**src/rtl/adder_pkg.sv**
```systemverilog
// Shared constants for the registered adder feeding axis_sum_tx:
// its pipeline depth and the width of the sum it produces.
package adder_pkg;

  localparam int ADDER_LATENCY = 2;

  function automatic int sum_width(input int width);
    return width + 1;
  endfunction

endpackage

```
**src/rtl/axis_sum_tx_if.sv**
```systemverilog
// AXI-Stream bus carrying sums out of axis_sum_tx.
// The tlast wire exists only when AXIS_TLAST_EN is defined.
interface axis_sum_tx_if #(
  parameter int WIDTH = 4
) ();
  import adder_pkg::*;

  localparam int SW = sum_width(WIDTH);

  logic [SW-1:0] tdata;
  logic          tvalid;
  logic          tready;
`ifdef AXIS_TLAST_EN
  logic          tlast;

  modport master (output tdata, output tvalid, input tready, output tlast);
  modport slave  (input tdata, input tvalid, output tready, input tlast);
`else
  modport master (output tdata, output tvalid, input tready);
  modport slave  (input tdata, input tvalid, output tready);
`endif

endinterface

```
**src/rtl/axis_sum_tx_sync_fifo.sv**
```systemverilog
// Single-clock FIFO with a registered occupancy count; push and pop may coincide
// at any fill level, including full. Head data reads as zero while empty.
module sync_fifo #(
  parameter  int DW    = 5,
  parameter  int DEPTH = 4,
  localparam int AW    = $clog2(DEPTH),
  localparam int CW    = AW + 1
) (
  input  logic          clk,
  input  logic          reset,
  input  logic          push,
  input  logic [DW-1:0] push_data,
  input  logic          pop,
  output logic [DW-1:0] pop_data,
  output logic          full,
  output logic          empty,
  output logic [CW-1:0] count
);

  logic [DW-1:0] mem_q [DEPTH];
  logic [DW-1:0] mem_d [DEPTH];
  logic [AW-1:0] wr_ptr_q, wr_ptr_d;
  logic [AW-1:0] rd_ptr_q, rd_ptr_d;
  logic [CW-1:0] count_q, count_d;
  logic          do_push, do_pop;

  assign empty    = (count_q == '0);
  assign full     = (count_q == CW'(DEPTH));
  assign count    = count_q;
  assign pop_data = empty ? '0 : mem_q[rd_ptr_q];

  // A push into a full FIFO is only legal when the head leaves in the same cycle.
  always_comb begin
    do_pop   = pop && !empty;
    do_push  = push && (!full || do_pop);
    mem_d    = mem_q;
    wr_ptr_d = wr_ptr_q;
    rd_ptr_d = rd_ptr_q;
    count_d  = count_q;
    if (do_push) begin
      mem_d[wr_ptr_q] = push_data;
      wr_ptr_d        = wr_ptr_q + AW'(1);
    end
    if (do_pop) begin
      rd_ptr_d = rd_ptr_q + AW'(1);
    end
    case ({do_push, do_pop})
      2'b10:   count_d = count_q + CW'(1);
      2'b01:   count_d = count_q - CW'(1);
      default: count_d = count_q;
    endcase
  end

  always_ff @(posedge clk) begin
    if (!reset) begin
      wr_ptr_q <= '0;
      rd_ptr_q <= '0;
      count_q  <= '0;
    end else begin
      wr_ptr_q <= wr_ptr_d;
      rd_ptr_q <= rd_ptr_d;
      count_q  <= count_d;
    end
  end

  always_ff @(posedge clk) begin
    mem_q <= mem_d;
  end

endmodule

```
**src/rtl/axis_sum_tx.sv**
```systemverilog
// Credit-controlled bridge from a registered adder to AXI-Stream: sums land in a FIFO
// two cycles after issue. Define AXIS_TLAST_EN to add tlast every PKT_LEN beats.
module axis_sum_tx
  import adder_pkg::*;
#(
  parameter int WIDTH   = 4,
  parameter int DEPTH   = 4,
  parameter int PKT_LEN = 8
) (
  input  logic                        clk,
  input  logic                        reset,
  input  logic                        issue_i,
  output logic                        ready_o,
  input  logic [sum_width(WIDTH)-1:0] data_i,
  axis_sum_tx_if.master               m_axis
);

  localparam int SW = sum_width(WIDTH);
  localparam int CW = $clog2(DEPTH) + 1;
  localparam int IW = $clog2(ADDER_LATENCY + 1);

  if (DEPTH < 2 || (DEPTH & (DEPTH - 1)) != 0) begin : g_bad_depth
    $error("axis_sum_tx: DEPTH must be a power of two and at least 2");
  end
  if (PKT_LEN < 1) begin : g_bad_pkt_len
    $error("axis_sum_tx: PKT_LEN must be at least 1");
  end

  logic [ADDER_LATENCY-1:0] vld_q, vld_d;
  logic [IW-1:0]            inflight_q, inflight_d;
  logic                     accept;
  logic                     fifo_wr;
  logic                     fifo_pop;
  logic                     fifo_full;
  logic                     fifo_empty;
  logic [CW-1:0]            fifo_count;
  logic [SW-1:0]            fifo_head;

  // Credits cover both stored sums and sums still inside the adder, so a write never overflows.
  always_comb begin
    ready_o  = (int'(fifo_count) + int'(inflight_q)) < DEPTH;
    accept   = issue_i && ready_o;
    fifo_pop = !fifo_empty && m_axis.tready;
    fifo_wr  = vld_q[ADDER_LATENCY-1] && (!fifo_full || fifo_pop);
    vld_d    = {vld_q[ADDER_LATENCY-2:0], accept};
    case ({accept, vld_q[ADDER_LATENCY-1]})
      2'b10:   inflight_d = inflight_q + IW'(1);
      2'b01:   inflight_d = inflight_q - IW'(1);
      default: inflight_d = inflight_q;
    endcase
  end

  always_ff @(posedge clk) begin
    if (!reset) begin
      vld_q      <= '0;
      inflight_q <= '0;
    end else begin
      vld_q      <= vld_d;
      inflight_q <= inflight_d;
    end
  end

  sync_fifo #(
    .DW    (SW),
    .DEPTH (DEPTH)
  ) u_fifo (
    .clk       (clk),
    .reset     (reset),
    .push      (fifo_wr),
    .push_data (data_i),
    .pop       (fifo_pop),
    .pop_data  (fifo_head),
    .full      (fifo_full),
    .empty     (fifo_empty),
    .count     (fifo_count)
  );

  assign m_axis.tvalid = !fifo_empty;
  assign m_axis.tdata  = fifo_head;

`ifdef AXIS_TLAST_EN
  localparam int BW = (PKT_LEN > 1) ? $clog2(PKT_LEN) : 1;

  logic [BW-1:0] beat_q, beat_d;

  // Counts completed handshakes only, so stalls never shift packet boundaries.
  always_comb begin
    beat_d = beat_q;
    if (fifo_pop) begin
      beat_d = (beat_q == BW'(PKT_LEN - 1)) ? '0 : beat_q + BW'(1);
    end
  end

  always_ff @(posedge clk) begin
    if (!reset) begin
      beat_q <= '0;
    end else begin
      beat_q <= beat_d;
    end
  end

  assign m_axis.tlast = !fifo_empty && (beat_q == BW'(PKT_LEN - 1));
`endif

endmodule

```
**src/flat_wrapper.sv**
```systemverilog
// flat-port wrapper written by rule: the top's interface ports become plain ports
module axis_sum_tx_flat import adder_pkg::*;
#(
  parameter int WIDTH   = 4,
  parameter int DEPTH   = 4,
  parameter int PKT_LEN = 8
)
  (clk, reset, issue_i, ready_o, data_i, m_axis_tdata, m_axis_tvalid, m_axis_tready);
  axis_sum_tx_if #(.WIDTH(WIDTH)) m_axis_i ();
  input  logic clk;
  input  logic reset;
  input  logic issue_i;
  output logic ready_o;
  input  logic [sum_width(WIDTH)-1:0] data_i;
  output wire logic [$bits(m_axis_i.tdata)-1:0] m_axis_tdata;
  output wire logic [$bits(m_axis_i.tvalid)-1:0] m_axis_tvalid;
  input wire logic [$bits(m_axis_i.tready)-1:0] m_axis_tready;
  assign m_axis_tdata = m_axis_i.tdata;
  assign m_axis_tvalid = m_axis_i.tvalid;
  assign m_axis_i.tready = m_axis_tready;
  axis_sum_tx #(.WIDTH(WIDTH), .DEPTH(DEPTH), .PKT_LEN(PKT_LEN)) u_core (.clk(clk), .reset(reset), .issue_i(issue_i), .ready_o(ready_o), .data_i(data_i), .m_axis(m_axis_i));
endmodule
```
**config.mk**
```make
export PLATFORM = asap7
export DESIGN_NAME = axis_sum_tx_flat
export DESIGN_NICKNAME = d
export VERILOG_FILES = /design/src/rtl/adder_pkg.sv /design/src/rtl/axis_sum_tx_if.sv /design/src/rtl/axis_sum_tx_sync_fifo.sv /design/src/rtl/axis_sum_tx.sv /design/src/flat_wrapper.sv
export SDC_FILE = /design/constraint.sdc
export NUM_CORES = 1
export LEC_CHECK = 0
export ABC_AREA = 1
export ABC_CLOCK_PERIOD_IN_PS = 1025
export BUFFER_PORTS_ARGS = -buffer_cell BUFx3_ASAP7_75t_R
export CAP_MARGIN = 10
export CORE_ASPECT_RATIO = 2
export CORE_UTILIZATION = 42
export CORNER = TC
export DETAILED_ROUTE_END_ITERATION = 8
export SLEW_MARGIN = 20
export SYNTH_ARGS = -nofsm -noshare
export SYNTH_HDL_FRONTEND = slang
export SYNTH_HIERARCHICAL = 1
export SYNTH_MINIMUM_KEEP_SIZE = 0
export SYNTH_SLANG_ARGS = --single-unit
```
**constraint.sdc**
```tcl
# times in ps, capacitances in fF
create_clock -name clk -period 1025 [get_ports clk]
set_input_delay 307.5 -clock clk [delete_from_list [all_inputs] [get_ports clk]]
set_output_delay 307.5 -clock clk [all_outputs]
set_load 5 [all_outputs]
```
==> impl_metrics.env, run 1 <==
export IMPL_finalSetupViolCount=0
export IMPL_crit_required_ps=718
export IMPL_post_cts_setup_buffers=0
export IMPL_final_common_cell="DFFHQNx1"
export IMPL_fin_skew_ps=3.57
export IMPL_finalCriticalPeriod_ps=603
export IMPL_hold_class="reg -> reg"
export IMPL_status="complete, no violations"
export IMPL_vias=1482
export IMPL_cts_tree="built"
export IMPL_worstSetupPathType="reg -> out"
export IMPL_io_buffers=15
export IMPL_initialDrtViolationCount=40
export IMPL_place_area_um2=26.7
export IMPL_hold_buffers=0
export IMPL_max_freq_mhz=1660
export IMPL_ys_ff_latch=31
export IMPL_tns_ps=0
export IMPL_cpMaxStageDelayCell="DFFHQNx1"
export IMPL_cts_max_path_buffers=2
export IMPL_wl_per_cell_um=1.46
export IMPL_overflow=0
export IMPL_min_to="u_core/vld_q[1]"
export IMPL_min_delay_path_depth=1
export IMPL_num_rows=39
export IMPL_syn_area_per_cell_um2=0.128
export IMPL_syn_cell_area_um2=23.8
export IMPL_finalHoldViolations=0
export IMPL_clkLatencyLatePin_ps=49
export IMPL_power_density_mw_per_mm2=3030
export IMPL_drc_errors=0
export IMPL_rrSetupSlack_ps=621
export IMPL_crit_arrival_ps=296
export IMPL_die_w_um=7.33
export IMPL_cts_sinks=31
export IMPL_antenna_left=0
export IMPL_cpPeakStageDelay_ps=90
export IMPL_cp_cell_sequence="INVx1 > AO21x1 > AO21x1 > AOI21x1 > BUFx3"
export IMPL_slew_headroom_pct=64.0
export IMPL_track_usage_pct=5.91
export IMPL_worstHoldStart="u_core/vld_q[0]"
export IMPL_maxSlewViolCount=0
export IMPL_crit_path_max_fanout=12
export IMPL_fin_nets=211
export IMPL_grt_pass1_wl_um=673
export IMPL_synthCells=186
export IMPL_m3_length_um=251
export IMPL_wl_m2_um=124
export IMPL_finalWirelength_um=410
export IMPL_fin_area_um2=27.4
export IMPL_n_antenna_cell=0
export IMPL_power_leakage_nw=23.6
export IMPL_syn_to_final_growth_pct=15.0
export IMPL_root_buffer="BUFx2"
export IMPL_finalCritPeriodShare_pct=58.9
export IMPL_most_common_layout_cells="DFFHQNx1 (31), NAND2x1 (28), OAI21x1 (26), INVx1 (23), AO21x1 (23)"
export IMPL_r2r_end="u_core/u_fifo/mem_q[18]"
export IMPL_synth_nets=195
export IMPL_fillers=327
export IMPL_cts_buffers_inserted=5
export IMPL_drive_gt1_share_pct=20.2
export IMPL_tightest_slew_ps=115
export IMPL_cp_start_kind="register"
export IMPL_core_area_um2=55.7
export IMPL_grt_max_degree=13
export IMPL_post_cts_resized=0
export IMPL_grt_pass1_vias=1510
export IMPL_gp_congestion=0.514
export IMPL_ys_seq_area_share_pct=37.9
export IMPL_synth_distinct_cells=23
export IMPL_r2r_cells=10
export IMPL_utilization_pct=49.2
export IMPL_ios=16
export IMPL_crit_path_end_kind="output pin"
export IMPL_wl_m4_um=22
export IMPL_timing_rr_start="u_core/u_fifo/count[0]"
export IMPL_dieArea_um2=92.7
export IMPL_maxCapViolCount=0
export IMPL_p_total_mw=0.0831
export IMPL_max_vdd_ir_drop_v=0.00118
export IMPL_die_h_um=12.7
export IMPL_start_util_pct=42.8
export IMPL_cp_common_cell="AO21x1"
export IMPL_first_pass_iters=2
export IMPL_clk_pin_slew_ps=30
export IMPL_ys_warn_count=34
export IMPL_vias_per_cell=5.27
export IMPL_rsz0062_at_grt="false"
export IMPL_dp_hpwl_um=337
export IMPL_htree_num_levels=2
-- synth_stat cells --
cell / instances / area (um2)
OA21x2: 3 / 0.306
AND2x2: 5 / 0.437
NOR2x1: 10 / 0.875
INVx4: 1 / 0.0875
OAI21x1: 26 / 3.03
DFFHQNx1: 31 / 9.04
INVx1: 23 / 1.01
INVx2: 1 / 0.0583
AO21x1: 23 / 2.01
BUFx2: 2 / 0.146
AND3x4: 1 / 0.204
BUFx6f: 4 / 0.583
NAND2x1: 28 / 2.45
NOR2x2: 2 / 0.292
AOI21x1: 13 / 1.52
XNOR2x2: 1 / 0.160
XOR2x1: 2 / 0.350
XOR2x2: 1 / 0.160
OR4x1: 1 / 0.102
NAND2x2: 2 / 0.292
AND3x1: 4 / 0.350
OR3x1: 1 / 0.0875
NAND3x2: 1 / 0.292
-- worst max-delay path by stage --
stage,end,slack (ps),from
floorplan,u_core/u_fifo/mem_q[10],527,m_axis_tready
global placement,u_core/u_fifo/mem_q[5],474,m_axis_tready
detailed placement,u_core/u_fifo/mem_q[18],470,m_axis_tready
CTS,m_axis_tdata[2],420,u_core/u_fifo/rd_ptr_q[1]
global route,m_axis_tdata[2],403,u_core/u_fifo/rd_ptr_q[1]
finish,m_axis_tdata[2],422,u_core/u_fifo/rd_ptr_q[1]
-- power by group --
part	internal [mW]	switching, mW
Combinational	0.00654	0.00736
Sequential	0.0426	0.00373
Clock	0.0109	0.0119
Total	0.0600	0.0230
-- cells by family after synthesis --
logic type / after synthesis / share of synthesized area, %
compound gates: 65 / 28.8
simple gates: 55 / 22.6
flops: 31 / 37.9
buf+inv: 31 / 7.89
xor+xnor: 4 / 2.81
-- per-layer routing --
metal | track usage [%] | share of wire [%] | vias to the layer above
M7 | 0 | 0 | -
M3 | 14.2 | 61 | 51
M4 | 1.82 | 5.4 | 13
M2 | 9.69 | 30 | 790
M5 | 2.37 | 2.9 | 0
M1 | - | - | 628
M6 | 0 | 0 | 0
-- layout make-up --
| cell class | count | area (um2) | area share (%) |
|---|---|---|---|
| multi-input combinational | 124 | 12.9 | 47.1 |
| sequential | 31 | 9.04 | 33.0 |
| tap | 78 | 2.27 | 8.30 |
| timing repair buffer | 15 | 1.31 | 4.79 |
| inverter | 25 | 1.15 | 4.20 |
| clock buffer | 8 | 0.714 | 2.61 |
-- per-stage QoR --
step                      cells  setup slack [ps]  hold slack, ps
final                       281               422            49.9
after global routing        281               403            51.6
after CTS                   281               420            50.5
after detailed placement    273               470            50.5
after global placement      273               474            49.8
after floorplan             186               527            48.8
-- state kept, by name, summed over array words and instances (netlist names) --
| signal | flops |
|---|---|
| u_core/u_fifo/mem_q | 20 |
| u_core/inflight_q | 2 |
| u_core/u_fifo/count | 3 |
| u_core/u_fifo/rd_ptr_q | 2 |
| u_core/vld_q | 2 |
| u_core/u_fifo/wr_ptr_q | 2 |
-- critical path: cells and delay by family, from the launching register on --
family	cells	cell delay, ps
AOI/OAI and AO/OA	3	72
DFF	1	90
buffers and inverters	2	81
Power figures use the tool's default switching activity.
==> inputs of run 2 (changes only) <==
Settings changed: ABC_CLOCK_PERIOD_IN_PS 1025 to 600.
Clock period 1025 ps to 600 ps, I/O delays scaled along.
==> run 2 against run 1 <==
  * Critical path depth is the same
  * Total power grew 73%
  * Critical endpoint unchanged
  * Worst setup slack worse by 300 ps
  * Design area is 0.16% higher
  * Worst hold slack improved by 0.23 ps
  * Global-route usage rose by 0.086 points
  * Highest routed layer unchanged
==> impl_metrics.env, run 2 (synthesis results as in run 1) <==
export IMPL_grt_pass1_vias=1558
export IMPL_dp_hpwl_um=339
export IMPL_utilization_pct=49.3
export IMPL_vias_per_cell=5.24
export IMPL_tns_ps=0
export IMPL_fillers=314
export IMPL_num_rows=39
export IMPL_core_area_um2=55.7
export IMPL_cp_start_kind="register"
export IMPL_post_cts_setup_buffers=0
export IMPL_fin_ws_ps=123
export IMPL_most_common_layout_cells="DFFHQNx1 (31), NAND2x1 (28), OAI21x1 (26), INVx1 (23), AO21x1 (23)"
export IMPL_finalCritPeriodShare_pct=79.6
export IMPL_antenna_left=0
export IMPL_wl_m2_um=130
export IMPL_status="complete, no violations"
export IMPL_rsz0062_at_grt="false"
export IMPL_initialDrtViolationCount=13
export IMPL_htree_num_levels=2
export IMPL_die_w_um=7.33
export IMPL_finalCriticalPeriod_ps=477
export IMPL_finalHoldViolations=0
export IMPL_syn_to_final_growth_pct=15.2
export IMPL_power_leakage_nw=23.6
export IMPL_largest_reg_flops=20
export IMPL_n_antenna_cell=0
export IMPL_vias=1473
export IMPL_fin_nets=211
export IMPL_wl_m4_um=17
export IMPL_ios=16
export IMPL_maxSlewViolCount=0
export IMPL_drive_gt1_share_pct=20.2
export IMPL_hold_buffers=0
export IMPL_crit_required_ps=420
export IMPL_gp_congestion=0.514
export IMPL_clk_pin_slew_ps=31
export IMPL_max_vdd_ir_drop_v=0.00207
export IMPL_dieArea_um2=92.7
export IMPL_first_pass_iters=2
export IMPL_drc_errors=0
export IMPL_hold_class="reg -> reg"
export IMPL_cts_tree="built"
export IMPL_wl_per_cell_um=1.45
export IMPL_m3_length_um=245
export IMPL_grt_max_degree=13
export IMPL_die_h_um=12.7
export IMPL_crit_path_max_fanout=12
export IMPL_top_register="u_core/u_fifo/mem_q"
export IMPL_cts_max_path_buffers=2
export IMPL_worstSetupPathType="reg -> out"
export IMPL_post_cts_resized=0
export IMPL_finalWirelength_um=408
export IMPL_slew_headroom_pct=64.2
export IMPL_fin_skew_ps=4.56
export IMPL_finalSetupViolCount=0
export IMPL_io_buffers=15
export IMPL_clkLatencyLatePin_ps=50
export IMPL_worstHoldStart="u_core/vld_q[0]"
export IMPL_timing_rr_start="u_core/u_fifo/count[0]"
export IMPL_critPathLaunch="u_core/u_fifo/rd_ptr_q[1]"
export IMPL_final_common_cell="DFFHQNx1"
export IMPL_whs_ps=50.1
export IMPL_crit_arrival_ps=297
export IMPL_max_freq_mhz=2090
export IMPL_tightest_slew_ps=114
export IMPL_cts_buffers_inserted=5
export IMPL_power_density_mw_per_mm2=5230
export IMPL_maxCapViolCount=0
export IMPL_root_buffer="BUFx2"
export IMPL_place_ws_ps=173
export IMPL_crit_path_end_kind="output pin"
export IMPL_start_util_pct=42.8
export IMPL_grt_pass1_wl_um=695
export IMPL_cts_sinks=31
export IMPL_track_usage_pct=6.00
export IMPL_overflow=0
run 2: cell count changes in the layout (fill, tap and decap cells not counted):
cell	delta
BUFx2	-2
BUFx4f	+1
INVx3	+1
run 2: layer usage:
metal	vias up	global-route usage (%)	part of all wire [%]
M6	0	0	0
M5	0	2.42	3.4
M4	12	1.59	4.2
M7	-	0	0
M2	796	10.4	32
M3	37	14.2	60
M1	628	-	-
run 2: cell type report:
| class | count | area [um2] | area share, % |
|---|---|---|---|
| inverters | 25 | 1.15 | 4.20 |
| flip-flops and latches | 31 | 9.04 | 32.9 |
| well taps | 78 | 2.27 | 8.28 |
| multi-input cells | 124 | 12.9 | 47.1 |
| repair buffers | 15 | 1.31 | 4.78 |
| clock buffers | 7 | 0.685 | 2.50 |
| clock inverters | 1 | 0.0729 | 0.266 |
run 2: report_power, final:
part	switching [mW]	internal (mW)
clock network	0.0215	0.0191
registers	0.00644	0.0727
logic	0.0126	0.0112
total	0.0405	0.103
run 2: critical path, cell delays in order, from the launching register on:
cell and delay [ps]:
DFFHQNx1 91, INVx1 54, AO21x1 35, AO21x1 24, AOI21x1 14, BUFx3 28
run 2: path summary, 6_finish.rpt:
check | end | slack [ps] | cells after the start
worst min-delay path | u_core/vld_q[1] | 50 | 1
worst max-delay path | m_axis_tdata[2] | 123 | 5
worst min register to register | u_core/vld_q[1] | 50 | 1
worst max register to register | u_core/u_fifo/mem_q[5] | 195 | 10
run 2: stage by stage:
stage	std cells	power, mW	instance area (um2)
after floorplan	186	0.100	23.8
after global placement	273	0.105	26.7
after detailed placement	273	0.106	26.7
after CTS	281	0.145	27.5
after global routing	281	0.148	27.5
final	281	0.144	27.5
==> inputs of run 3 (changes only) <==
Settings changed: ABC_CLOCK_PERIOD_IN_PS 600 to 450.
Clock period 600 ps to 450 ps, I/O delays scaled along.
==> run 3 against run 2 <==
  * First-iteration DRC count up 69%
  * Wire length decreased by 0.49%
  * Global-route usage is essentially flat
  * Count of clock-buffer cells in the layout up 1
  * Core utilization up 0.55 points
  * Sequential share of layout area decreased by 0.36 points
  * Via count about the same
  * Die area is the same
  * Final cell count rose by 1.4%
  * Register-to-register slack worse by 110 ps
  * Critical path depth stayed put
  * Total power up 32%
  * Largest power group unchanged
  * Highest routed layer unchanged
==> impl_metrics.env, run 3 (synthesis results as in run 1) <==
export IMPL_utilization_pct=49.8
export IMPL_maxSlewViolCount=0
export IMPL_gp_congestion=0.513
export IMPL_drive_gt1_share_pct=21.7
export IMPL_clkLatencyLatePin_ps=51
export IMPL_cpMaxStageDelayCell="DFFHQNx1"
export IMPL_finalSetupViolCount=0
export IMPL_slew_headroom_pct=66.6
export IMPL_vias_per_cell=5.16
export IMPL_dieArea_um2=92.7
export IMPL_post_cts_setup_buffers=0
export IMPL_overflow=0
export IMPL_vias=1472
export IMPL_start_util_pct=42.8
export IMPL_critPathTopFamily="flip-flops"
export IMPL_power_leakage_nw=24.3
export IMPL_fin_nets=215
export IMPL_gr_usage_m3_pct=14.7
export IMPL_cts_sinks=31
export IMPL_final_common_cell="DFFHQNx1"
export IMPL_min_delay_path_depth=1
export IMPL_syn_to_final_growth_pct=16.5
export IMPL_root_buffer="BUFx2"
export IMPL_m4_usage_pct=1.96
export IMPL_finalWirelength_um=406
export IMPL_max_vdd_ir_drop_v=0.00352
export IMPL_core_area_um2=55.7
export IMPL_finalCritPeriodShare_pct=89.3
export IMPL_rsz0062_at_grt="false"
export IMPL_crit_path_max_fanout=8
export IMPL_grt_pass1_wl_um=685
export IMPL_cp_depth=5
export IMPL_die_w_um=7.33
export IMPL_finalHoldViolations=0
export IMPL_track_usage_pct=5.98
export IMPL_cp_cell_sequence="INVx1 > AO21x1 > AO21x1 > AOI21x1 > BUFx3"
export IMPL_fin_skew_ps=4.59
export IMPL_cts_max_path_buffers=2
export IMPL_ios=16
export IMPL_tightest_slew_ps=107
export IMPL_grt_max_degree=12
export IMPL_grt_pass1_vias=1590
export IMPL_dp_hpwl_um=333
export IMPL_most_common_layout_cells="DFFHQNx1 (31), NAND2x1 (28), OAI21x1 (26), INVx1 (23), AO21x1 (23)"
export IMPL_antenna_left=0
export IMPL_die_h_um=12.7
export IMPL_clk_pin_slew_ps=30
export IMPL_power_density_mw_per_mm2=6820
export IMPL_use_m2_pct=9.25
export IMPL_fin_area_um2=27.8
export IMPL_top_usage_layer="M3"
export IMPL_crit_arrival_ps=267
export IMPL_finalCriticalPeriod_ps=402
export IMPL_whs_ps=50.2
export IMPL_status="complete, no violations"
export IMPL_tns_ps=0
export IMPL_place_area_um2=27.0
export IMPL_r2r_cells=10
export IMPL_worst_path_buf_inv=2
export IMPL_p_total_mw=0.189
export IMPL_num_rows=39
export IMPL_cp_start_kind="register"
export IMPL_post_cts_resized=0
export IMPL_initialDrtViolationCount=22
export IMPL_worstSetupPathType="reg -> out"
export IMPL_max_freq_mhz=2490
export IMPL_drc_errors=0
export IMPL_cpPeakStageDelay_ps=82
export IMPL_io_buffers=15
export IMPL_cp_common_cell="AO21x1"
export IMPL_wl_per_cell_um=1.42
export IMPL_cts_tree="built"
export IMPL_hold_buffers=0
export IMPL_largest_reg_flops=20
export IMPL_top_register="u_core/u_fifo/mem_q"
export IMPL_crit_path_end_kind="output pin"
export IMPL_first_pass_iters=2
export IMPL_htree_num_levels=2
export IMPL_crit_required_ps=315
export IMPL_cts_buffers_inserted=5
export IMPL_hold_class="reg -> reg"
export IMPL_n_antenna_cell=0
export IMPL_maxCapViolCount=0
[run 3: path summary, 6_finish.rpt]
| path | startpoint | end | slack, ps |
|---|---|---|---|
| worst max-delay path | u_core/u_fifo/rd_ptr_q[0] | m_axis_tdata[2] | 48 |
| worst min-delay path | u_core/u_fifo/mem_q[18] | u_core/u_fifo/mem_q[18] | 50 |
| worst max register to register | u_core/u_fifo/count[0] | u_core/u_fifo/mem_q[16] | 87 |
| worst min register to register | u_core/u_fifo/mem_q[18] | u_core/u_fifo/mem_q[18] | 50 |
[run 3: per-layer routing]
metal	vias to the layer above	wire (um)
M4	12	19
M7	-	0
M3	32	252
M6	0	0
M5	0	14
M2	792	119
M1	636	-
[run 3: metrics by stage]
step	std cells	setup slack (ps)
6_report	285	47.9
3_3_place_gp	277	78.0
3_5_place_dp	277	74.6
2_1_floorplan	186	77.8
5_1_grt	285	34.4
4_1_cts	285	44.5
[run 3: worst reg2reg max path, delay by kind of cell (launching register included)]
kind | cells | stage delay [ps]
simple gates | 5 | 181
compound gates | 3 | 70
flops | 1 | 70
buf+inv | 2 | 29
[run 3: final cells by class]
type                            instances  area, um2
Fill cell                             316       28.0
Multi-Input combinational cell        124       12.9
Sequential cell                        31       9.04
Tap cell                               78       2.27
Timing Repair Buffer                   19       1.66
Inverter                               25       1.15
Clock buffer                            8      0.714
[run 3: power by group]
group,internal (mW),total [mW],switching [mW]
clock network,0.0249,0.0522,0.0273
registers,0.0970,0.105,0.00811
logic,0.0152,0.0321,0.0169
total,0.137,0.189,0.0523
